**config.mk**
```make
export PLATFORM = ihp-sg13g2
export DESIGN_NAME = branch_resolve_ctrl
export DESIGN_NICKNAME = d
export VERILOG_FILES = /design/src/rtl/branch_resolve_ctrl.sv
export SDC_FILE = /design/constraint.sdc
export NUM_CORES = 1
export LEC_CHECK = 0
export ABC_AREA = 1
export BUFFER_PORTS_ARGS = -buffer_cell sg13g2_buf_2
export CAP_MARGIN = 30
export CORE_ASPECT_RATIO = 0.5
export CORE_UTILIZATION = 35
export CTS_CLUSTER_DIAMETER = 50
export CTS_CLUSTER_SIZE = 5
export DETAILED_ROUTE_END_ITERATION = 6
export GPL_TIMING_DRIVEN = 0
export PLACE_DENSITY = 0.55
export SYNTH_ARGS = -nofsm -noshare
export SYNTH_HDL_FRONTEND = slang
export SYNTH_SLANG_ARGS = --single-unit
```
**constraint.sdc**
```tcl
create_clock -name clk -period 3.58 [get_ports clk]
set_clock_uncertainty 0.05 [all_clocks]
set_input_delay 0.716 -clock clk [delete_from_list [all_inputs] [get_ports clk]]
set_output_delay 0.716 -clock clk [all_outputs]
set_load 0.01 [all_outputs]
```
**src/rtl/branch_resolve_ctrl.sv**
```systemverilog
// branch_resolve_ctrl: queues decoded branches with predictions, resolves them in order, drives predictor update, redirect and flush
module branch_resolve_ctrl #(
  parameter int DEPTH = 4,
  parameter int FLUSH_CYCLES = 2,
  parameter logic [31:0] PC_INC = 32'd1
) (
  input  logic        clk,
  input  logic        rst_n,
  input  logic        d_is_branch,
  input  logic [31:0] d_pc,
  input  logic        d_pred_taken,
  input  logic [31:0] d_pred_addr,
  input  logic        x_resolve,
  input  logic        x_taken,
  input  logic [31:0] x_target,
  output logic        stall_d,
  output logic        upd_valid,
  output logic [31:0] upd_pc,
  output logic [31:0] upd_target,
  output logic        upd_taken,
  output logic        upd_hit,
  output logic        redirect_valid,
  output logic [31:0] redirect_pc,
  output logic        flush,
  output logic        err_underflow
);
  localparam int AW = $clog2(DEPTH);
  localparam int CW = $clog2(FLUSH_CYCLES + 1);
  typedef enum logic {RUN, FLUSH} state_t;
  state_t state, state_nx;
  logic [CW-1:0] fcnt, fcnt_nx;
  logic [AW:0] rd, wr, cnt;
  logic [31:0] q_pc [DEPTH];
  logic [31:0] q_pa [DEPTH];
  logic [DEPTH-1:0] q_pt;
  logic run, push, pop, mis;
  logic [31:0] h_pc, h_pa, fix_pc;
  logic h_pt;
  assign stall_d = cnt == (AW+1)'(DEPTH);
  assign flush = state == FLUSH;
  always_comb begin
    run = state == RUN;
    push = run && d_is_branch && !stall_d;
    pop = run && x_resolve && cnt != '0;
    h_pc = q_pc[rd[AW-1:0]];
    h_pa = q_pa[rd[AW-1:0]];
    h_pt = q_pt[rd[AW-1:0]];
    mis = (x_taken != h_pt) || (x_taken && x_target != h_pa);
    fix_pc = x_taken ? x_target : h_pc + PC_INC;
    state_nx = (pop && mis) ? FLUSH : (!run && fcnt == CW'(1)) ? RUN : state;
    fcnt_nx = (pop && mis) ? CW'(FLUSH_CYCLES) : run ? fcnt : fcnt - CW'(1);
  end
  always_ff @(posedge clk or negedge rst_n) begin
    if (!rst_n) begin
      state <= RUN;
      fcnt <= '0;
    end else begin
      state <= state_nx;
      fcnt <= fcnt_nx;
    end
  end
  always_ff @(posedge clk) begin
    if (push) begin
      q_pc[wr[AW-1:0]] <= d_pc;
      q_pa[wr[AW-1:0]] <= d_pred_addr;
      q_pt[wr[AW-1:0]] <= d_pred_taken;
    end
  end
  always_ff @(posedge clk or negedge rst_n) begin
    if (!rst_n) begin
      rd <= '0;
      wr <= '0;
      cnt <= '0;
      upd_valid <= 1'b0;
      upd_pc <= '0;
      upd_target <= '0;
      upd_taken <= 1'b0;
      upd_hit <= 1'b0;
      redirect_valid <= 1'b0;
      redirect_pc <= '0;
      err_underflow <= 1'b0;
    end else begin
      upd_valid <= pop;
      upd_hit <= pop && !mis;
      redirect_valid <= pop && mis;
      err_underflow <= err_underflow || (run && x_resolve && cnt == '0);
      if (pop) begin
        upd_pc <= h_pc;
        upd_target <= x_target;
        upd_taken <= x_taken;
      end
      if (pop && mis) begin
        redirect_pc <= fix_pc;
        rd <= '0;
        wr <= '0;
        cnt <= '0;
      end else begin
        rd <= rd + (AW+1)'(pop);
        wr <= wr + (AW+1)'(push);
        cnt <= cnt + (AW+1)'(push) - (AW+1)'(pop);
      end
    end
  end
endmodule

```
### Word level (Yosys, flattened, before mapping)

Memory sizes are Yosys's and may differ from the RTL's.
Cells that the tools add are included.
Widths: inputs -> output; s select.

| storage, ports and cells | value |
|---|---|
| register bits after elaboration | 117 |
| RAM bits | 256 |
| input port bits | 102 |
| output and inout port bits | 103 |
| word-level logic and storage cells | 63 |
| memories kept | 2 |

| cells by class | value |
|---|---|
| add/subtract/negate cells | 6 |
| $lt $le $gt $ge | 3 |
| eq/ne operators | 4 |
| muxes and demuxes | 15 |
| bitwise operators | 1 |
| reduce and logical (&&, ||, !) cells | 18 |

Memories:

| name | depth | width | read ports | clocked after Yosys merged registers in | write ports | line | text |
|---|---|---|---|---|---|---|---|
| q_pa | 4 | 32 | 1 | 0 | 1 | 34 | `logic [31:0] q_pa [DEPTH];` |
| q_pc | 4 | 32 | 1 | 0 | 1 | 33 | `logic [31:0] q_pc [DEPTH];` |

Operators with widths:

| operator | count |
|---|---|
| $add 32x1->32 const B | 1 |
| $mux 32 | 1 |
| $ne 32x32->1 | 1 |
| $logic_and 1x1->1 | 10 |
| $add 3x1->3 | 3 |
| $mux 3 | 3 |
| $lt 2x3->1 const B | 2 |
| $mux 1 | 6 |
| $bwmux 4 | 1 |
| $mux 2 | 2 |
| $reduce_bool 2->1 | 2 |
| $eq 3x3->1 const B | 1 |
| $logic_not 3->1 | 1 |
| $reduce_bool 3->1 | 1 |
| $sub 3x1->3 | 1 |
| $bmux 1 s2 | 1 |
| $demux 1 s2 | 1 |
| $eq 2x1->1 const B | 1 |
| $ge 2x1->1 const B | 1 |
| $logic_not 1->1 | 2 |
| $logic_or 1x1->1 | 2 |
| $sub 2x1->2 const B | 1 |
| $ne 1x1->1 | 1 |
| $not 1->1 | 1 |

### Depth between registers and ports, before layout

Gate-level depths: netlist of the first run.

| logic depth | value |
|---|---|
| word-level depth | 6 |
| depth in mapped cells | 23 |
| gate-level depth less buffers | 20 |

### Worst setup path after synthesis of the first run

OpenSTA, ideal clock, no wires.

| path | value |
|---|---|
| path kind | reg2reg |
| from | register rd[0] |
| to | register redirect_pc[31] |
| setup time | 0.119 ns |
| arrival | 2.573 ns |
| required time | 3.411 ns |
| setup slack | 0.838 ns |
| stages on the path, launching flop included | 21 |
| buffers on the path | 2 |
| period minus slack after synthesis | 2.742 ns |
| cells stage by stage | dfrbpq_1 -> buf_16 -> buf_16 -> nand2_1 -> nand3_1 -> and2_2 -> nand4_1 -> nor3_2 -> nand4_1 -> nor3_2 -> nand4_1 -> nor3_2 -> nand4_1 -> nor3_2 -> nand4_1 -> nor3_2 -> nand3_1 -> nand2b_1 -> nand3_1 -> nand2_1 -> nand2_2 |

| between the ends | value |
|---|---|
| cells in the longest elaborated chain, start to end | 5 |
| elaborated cells on any way between the ends | 11 |
| those cells by class | add/sub: 1; eq/ne: 2; mux: 3; reduce/logical: 3; memory: 2 |

Ends and longest elaborated chain:

| item | line | text |
|---|---|---|
| start, declared | 32 | `logic [AW:0] rd, wr, cnt;` |
| start signal, assigned | 98 | `rd <= rd + (AW+1)'(pop);` |
| parallel branches: the longest is 5 deep, another holds $mem_v2 4x32 | - |  |
| end signal, assigned | 93 | `redirect_pc <= fix_pc;` |
| end, declared | 23 | `output logic [31:0] redirect_pc,` |

Several ways; the timed one is not identified. The select of a mux whose other input is x is not followed.
A chain may end at the register's enable or synchronous reset.

### Worst setup path after layout of the first run

Ends and elaborated chain as after synthesis.

==> flow_results.org, run 1 <==
** Status
- Result of the run :: finished with violations
- The final reports fail on fanout limit.

** Power and ir drop
- Overall power consumption :: 19.8 mW
- Power spread over the standard cell area amounts to 478 mW/mm2.
- The analysis attributes to cell leakage a power of 3170 nW.
- The worst-case IR drop observed on VDD is 7130 uV.

** Placement
- Number of port buffers :: 203
- OpenSTA, run right after detailed placement, puts the worst setup slack at -1800 ps.
- The congestion estimate from routability-driven global placement came to 0.470.
- DP HPWL :: 73,300 um

** Floorplan
- Measured along the x axis, the die boundary spans 459 um.
- 205 I/O pins were placed.
- Placeable core region :: 0.0879 mm2
- Row count :: 55
- In this run the vertical extent of the chip is 247 um.
- Die area :: 0.113 mm2
- Tap insertion was completed with 0 tapcells.
- The initial utilization of the core area, before any placement, comes to 0.357.

** Worst setup path
- The slowest stage of the critical path is the sg13g2_dfrbpq_2 cell.
- Of all nets on the critical path, the largest fanout is 8.
- Critical path launch point type :: flip-flop
- By startpoint and endpoint, the worst setup path is classified as flip-flop to flip-flop.
- Crit path top cell by count :: sg13g2_buf_8
- At the worst endpoint, the required time is 3730 ps.
- In this design, the stage delay of the slowest critical-path cell is 190 ps.
- Arrival @ worst endpoint :: 3590 ps
- STA classifies the critical path endpoint as a flip-flop.

** Finish
- Most common cell after layout, fill and taps aside :: sg13g2_nand2_1
- Multi-input gate area :: 0.0112 mm2
- Antenna diode instance count :: 0
- Area growth syn-to-layout :: 31.8%
- After filler insertion, the fill cell instance count of the layout stands at 5,246.
- In the final design database the tool counted 2,744 nets.
- The sequential cells in the finished layout cover a total of 0.0182 mm2.
- Leaving out fill and tap cells, the most frequent cells in the layout are sg13g2_nand2_1, sg13g2_o21ai_1, sg13g2_dfrbpq_1.
- Of the cells placed in the final design, the portion with a size suffix greater than 1 is 0.154.

** Synth
- Of the synthesized area, sequential elements account for 0.579.
- The netlist uses 32 different library cells.
- Most area-hungry cell type in the Yosys netlist :: sg13g2_dfrbpq_1
- Sorting the synthesized cells by area gives the leading types as sg13g2_dfrbpq_1, sg13g2_o21ai_1, sg13g2_nand2_1, sg13g2_a21oi_1, sg13g2_inv_1.
- After synthesis, the mean cell area works out to 16.3 um2.
- Synth Warn # :: 1
- Area share of the largest cell type after synthesis :: 0.579
- Primary FF master, synth :: sg13g2_dfrbpq_1
- Post-synthesis instance total :: 1,932
- #FFs+latches synth :: 371
- The cell area that synthesis handed to floorplanning was 0.0314 mm2.

** STA
- Unrepaired setup endpoints after global routing :: yes
- The number of hold violations in the final report is 0.
- Pins over their fanout limit :: 1
- In the post-route analysis, the smallest setup slack over all paths is 143 ps.
- Max_slew headroom :: 0.781
- Max Transition Viols Final :: 0
- Number of setup violations in the final report :: 0
- Crit path time final :: 3440 ps
- Dividing the final minimum period by the clock period gives 0.960.
- Fmax achieved :: 291 MHz
- At the pin with the least slew margin, the transition time is 549 ps.
- Final TNS setup :: 0 ps

** Clocking
- Hold buffer count at CTS :: 0
- Clk sinks :: 371
- TritonCTS built the clock tree.
- Clock-pin slew of the registers on the worst-case setup and hold paths :: 20 ps
- Num CTS Buffers :: 92
- Clk root buf :: sg13g2_buf_16
- CTS HTree Levels :: 4
- The clock reaches the later pin of the worst-skew pair after 330 ps.
- The longest clock path from root to sink contains 3 buffers.

** GRT
- Across every metal layer, demand over resource in global routing totals 0.105.
- Via count of the first global-routing pass :: 15.8k
- The first global-routing pass estimated 132,000 um of wire.
- For this run the aggregate overflow at the end of global routing stands at 0.
- The number of antenna violations at the first check in global routing was 0.
- Maximum number of pins on one net before global-route repair :: 17

** Job
- The tool flagged a number of max-cap violations equal to 0.

** Drt
- Dividing the detail-routed wire length by the instance count gives 35.4 um.
- Before antenna repair, the detailed router went through 5 iterations.
- Number of nets with antenna violations after routing :: 0
- Total length of routed wires :: 93,800 um
- The first routing iteration left 1,045 violations.
- Total number of vias :: 15.7k
- Avg Vias per Cell :: 5.94
- After detailed routing, the number of remaining DRC violations is 0.

** Worst hold path
- Tightest Hold Check Type :: flip-flop to flip-flop
[worst paths after layout]
path                               start         endpoint  slack (ps)  cells past startpoint
min in group asynchronous          rst_n       upd_pc[13]         780                      2
setup reg to reg                   rd[0]  redirect_pc[31]         140                     32
setup / recovery                   rd[0]  redirect_pc[31]         140                     32
hold / removal             err_underflow    err_underflow         220                      2
hold reg to reg            err_underflow    err_underflow         220                      2
max in group asynchronous          rst_n        upd_pc[0]        1650                      6
[what timing repair did]
item	CTS	global route
endpoints found under the setup margin	57	41
pin swaps	17	15
setup buffers	9	7
gates resized for setup	109	31
[layout make-up]
type,count,area share
plain buffers,129,0.0305
clock buffers,97,0.106
clock inverters,3,0.000438
inverters,185,0.0251
multi-input cells,1246,0.271
flip-flops and latches,371,0.439
tie cells,260,0.0456
repair buffers,357,0.0817
[synth_stat cells, types with 2 or more instances]
cell type	count
sg13g2_nor2_2	2
sg13g2_and3_1	3
sg13g2_nand4_1	11
sg13g2_nor3_2	5
sg13g2_xor2_1	5
sg13g2_nand3_1	25
sg13g2_a21o_1	36
sg13g2_nand2b_1	7
sg13g2_nor4_1	4
sg13g2_buf_1	116
sg13g2_a22oi_1	8
sg13g2_mux2_1	24
sg13g2_nand2_1	401
sg13g2_nand2_2	7
sg13g2_buf_2	10
sg13g2_o21ai_1	376
sg13g2_a21oi_1	208
sg13g2_dfrbpq_1	371
sg13g2_inv_1	183
sg13g2_xnor2_1	29
sg13g2_buf_16	3
sg13g2_nor2_1	65
sg13g2_nor3_1	17
sg13g2_and2_1	8
[per-layer routing]
layer / track usage / wire length (um) / part of all wire
Metal5: 0 / 20 / 0.00021
Metal4: 0.00118 / 3970 / 0.042
Metal3: 0.174 / 41700 / 0.44
Metal2: 0.254 / 48100 / 0.51
[state kept, by name, indices dropped and copies added, names as in the netlist, 2 cells and up]
name and count:
q_pa 128, cnt 3, upd_pc 32, q_pt 4, upd_target 32, redirect_pc 32, wr 2, rd 2
q_pc 128, fcnt 2
[stage by stage]
step,utilization,hold WS (ps),std cells,area [um2]
finish,0.471,225,2648,41400
global route,0.471,242,2648,41400
CTS,0.468,228,2643,41200
detailed placement,0.411,221,2535,36100
global placement,0.399,224,2394,35100
floorplan,-,218,2191,33300
[cell families (layout without fill, tap and decap cells)]
group,after synthesis,count (layout),synth area share
simple gates,559,559,0.138
buf+inv,314,771,0.0671
flops,371,371,0.579
other cells,1,260,0.000231
xor+xnor,34,34,0.0157
mux,24,24,0.0139
compound gates,629,629,0.187
[critical path: cells and delay by family (launching register included)]
family	cells	cell delay, ps
simple gates	7	860
compound gates	4	410
buf+inv	20	1680
flops	1	190
xor+xnor	1	120
[report_power, final]
part	internal [mW]	switching [mW]
clock	3.92	1.62
combinational	2.09	3.30
sequential	8.21	0.644
total	14.2	5.56
Power figures use the tool's default switching activity.
==> run 2: changes to the inputs <==
--- a/config.mk
+++ b/config.mk
@@ -7,14 +7,15 @@
 export LEC_CHECK = 0
 export ABC_AREA = 1
 export BUFFER_PORTS_ARGS = -buffer_cell sg13g2_buf_2
-export CAP_MARGIN = 30
+export CAP_MARGIN = 15
 export CORE_ASPECT_RATIO = 0.5
-export CORE_UTILIZATION = 35
+export CORE_UTILIZATION = 36
 export CTS_CLUSTER_DIAMETER = 50
 export CTS_CLUSTER_SIZE = 5
 export DETAILED_ROUTE_END_ITERATION = 6
 export GPL_TIMING_DRIVEN = 0
-export PLACE_DENSITY = 0.55
+export PLACE_DENSITY = 0.57
+export REMOVE_ABC_BUFFERS = 1
 export SYNTH_ARGS = -nofsm -noshare
 export SYNTH_HDL_FRONTEND = slang
 export SYNTH_SLANG_ARGS = --single-unit
==> run 2 against run 1 <==
  * The flow still finishes with violations (fanout limit)
  * Combinational power decreased by 14%
  * Cell count is 1.5% lower
  * Non-clock buffer count shrank 41
  * Critical path type unchanged
==> flow_results.org, run 2 (same netlist as run 1, synthesis figures left out) <==
** Status
- The run finished, with violations left.
- The final reports fail on fanout limit.

** STA
- The number of max-fanout violations in the final report was 1 (unchanged).
- The count of final setup violators came to 0 (unchanged).
- The worst slew slack as a fraction of its limit was 0.844 (+0.0632).
- The ratio of final minimum period to clock period was 0.922 (-0.0382).
- The total negative slack came to 0 ps (unchanged).
- Crit path time final :: 3300 ps (-137 ps)
- Fmax achieved :: 303 MHz (+4.1%)
- The number of hold violations in the final report came to 0 (unchanged).
- Max Transition Viols Final :: 0 (unchanged)
- Transition time of the tightest slew-check pin :: 390 ps (-158 ps)
- Tightest hold margin :: 229 ps (+4.26 ps)

** Floorplan
- N_taps :: 0 (unchanged)
- Die Span X :: 453 um (-1.3%)
- Effective utilization at floorplan :: 0.369 (+0.0116)
- The die area is 0.110 mm2 (-2.5%).
- The total I/O pin count is 205 (unchanged).
- The core box area was 0.0851 mm2 (-3.2%).
- Die Height :: 244 um (-1.2%)
- The row count is 54 (-1.8%).

** Finish
- Filler-free cell count of the finished design :: 2,608 (-1.5%)
- The number of filler cells placed in the layout is 4,996 (-4.8%).
- Share of cells above drive strength 1 :: 0.141 (-0.0134)
- The utilization after layout is 0.477 (+0.00607).
- The net total in the final layout is 2,703 (-1.5%).
- Most common cell after layout, fill and taps aside :: sg13g2_nand2_1
- In the layout the commonest cells are sg13g2_nand2_1, sg13g2_o21ai_1, sg13g2_dfrbpq_1.
- The number of antenna diodes was 0 (unchanged).
- Area growth syn-to-layout :: 29.3%

** Clocking
- The number of buffers created by CTS came to 92 (unchanged).
- Clk sinks :: 371 (unchanged)
- The hold buffer count at CTS came to 0 (unchanged).
- Clk root buf :: sg13g2_buf_16
- The CTS clock-pin slew for the worst setup and hold paths came to 20 ps (about the same).
- CTS HTree Levels :: 4 (unchanged)
- Maximum number of buffers from clock root to sink :: 3 (unchanged)
- TritonCTS built the clock tree.
- Insertion delay of the later-clocked pin in the worst-skew pair :: 320 ps (about the same)

** Worst setup path
- The count of buffering cells on the critical path with inverters included came to 13 (-35%).
- The largest fanout on the critical path was 8 (unchanged).
- Kind of end point of the critical path :: flip-flop
- Critical path launch point type :: flip-flop
- Slowest cell delay on critical path :: 200 ps (about the same)
- Type of the worst setup path :: flip-flop to flip-flop
- Data required time of the critical path :: 3730 ps (about the same)
- Cell with the largest stage delay on the worst path :: sg13g2_dfrbpq_2
- Cell class contributing the biggest share of worst-path delay :: simple AND/OR/NAND/NOR gates
- The data arrival time of the critical path was 3450 ps (-140 ps).
- Crit path top cell by count :: sg13g2_buf_8

** Placement
- The HPWL after detailed placement came to 58,400 um (-20%).
- Cell count after placement :: 2,489 (-1.8%)
- The routability congestion estimate from global placement was 0.441 (-6.2%).
- Number of port buffers :: 204 (+0.49%)

** Drt
- Number of nets with antenna violations after routing :: 0 (unchanged)
- Total length of routed wires :: 75,800 um (-19%)
- Pre-Repair DR Iteration Count :: 5 (unchanged)
- The number of design-rule violations left by the first detailed-router iteration was 739 (-29%).
- The average routed wire per standard cell was 29.1 um (-18%).
- The DRC violation count after routing was 0 (unchanged).
- Avg Vias per Cell :: 5.70 (-4.1%)
- The number of vias in the routed layout was 14.9k (-5.5%).

** Power and ir drop
- The largest voltage drop on the vdd net came to 10,800 uV (+52%).
- The combinational cell fraction of total power was 0.244 (-0.028).
- Sequential cell fraction of total power :: 0.465 (+0.017)
- Leakage power total :: 3050 nW (-4.0%)
- Sw Ratio :: 0.265 (-0.0164)
- Clock power frac :: 0.291 (+0.011)
- The power per standard cell area is 467 mW/mm2 (-2.4%).
- The total chip power came to 18.9 mW (-4.3%).
- The internal power contribution was 13.9 mW (-2.1%).
- The net switching component of the power is 5.01 mW (-9.9%).

** GRT
- The global routing Metal3 resource utilization is 0.139 (-0.0348).
- Most used routing layer in global routing :: Metal2
- Maximum number of pins on one net before global-route repair :: 17 (unchanged)
- GRT Total Usage :: 0.0883 (-0.0172)
- GR Util Metal4 :: 0.000384 (-0.000793)
- GR Util Metal2 :: 0.222 (-0.0319)
- Via count of the first global-routing pass :: 15.3k (-3.1%)
- Number of antenna violations at the first check in global routing :: 0 (unchanged)
- The overflow left after global routing was 0 (unchanged).
- The first-pass GRT wire length came to 112,000 um (-15%).

** Worst hold path
- In this run the worst hold path is classified as flip-flop to flip-flop.

** Job
- Max capacitance violation total :: 0 (unchanged)
-- run 2: metrics by stage --
step	cell area [um2]	setup WS [ps]
floorplan	32200	-1080
global placement	34100	-4100
detailed placement	35700	-1810
CTS	40400	19.8
global route	40600	-3.85
finish	40600	279
-- run 2: power by group through the flow --
stage	clock network (mW)	logic, mW	registers, mW
after floorplan	0	2.60	8.95
after global placement	0	4.28	9.09
after detailed placement	0	4.49	8.82
after CTS	5.52	4.58	8.80
after global routing	5.70	5.22	8.94
final	5.51	4.63	8.80
-- run 2: final timing paths --
path                                from               to  slack [ps]  depth (start not counted)
hold / removal             err_underflow    err_underflow         230                          2
max in group asynchronous          rst_n        upd_pc[3]        1880                          5
min in group asynchronous          rst_n   upd_target[28]         890                          3
setup / recovery                   rd[0]  redirect_pc[25]         280                         30
setup reg to reg                   rd[0]  redirect_pc[25]         280                         30
hold reg to reg            err_underflow    err_underflow         230                          2
-- run 2: what timing repair did --
item	CTS	global route
cloned	0	0
gates resized for setup	33	28
pin swaps	11	16
setup endpoints to repair	40	25
setup buffers	15	7
-- run 2: per-layer routing --
layer | part of all wire | wire length [um] | up-vias
Metal1 | - | - | 7758
Metal2 | 0.56 | 42100 | 6907
Metal3 | 0.42 | 32000 | 192
Metal4 | 0.022 | 1680 | 0
Metal5 | 0 | 0 | -
-- run 2: tightest hold or removal path: stages (launching register included) --
cell and delay, ps:
sg13g2_dfrbpq_1 170, sg13g2_inv_1 30, sg13g2_o21ai_1 40
-- run 2: area by class of cell --
class                           count  area (um2)  area share
Multi-Input combinational cell   1246       11200       0.275
Clock buffer                       97        4400       0.108
Sequential cell                   371       18200       0.448
Clock inverter                      4        21.8    0.000536
Timing Repair Buffer              445        3910      0.0963
Inverter                          185        1040      0.0256
Tie cell                          260        1890      0.0465
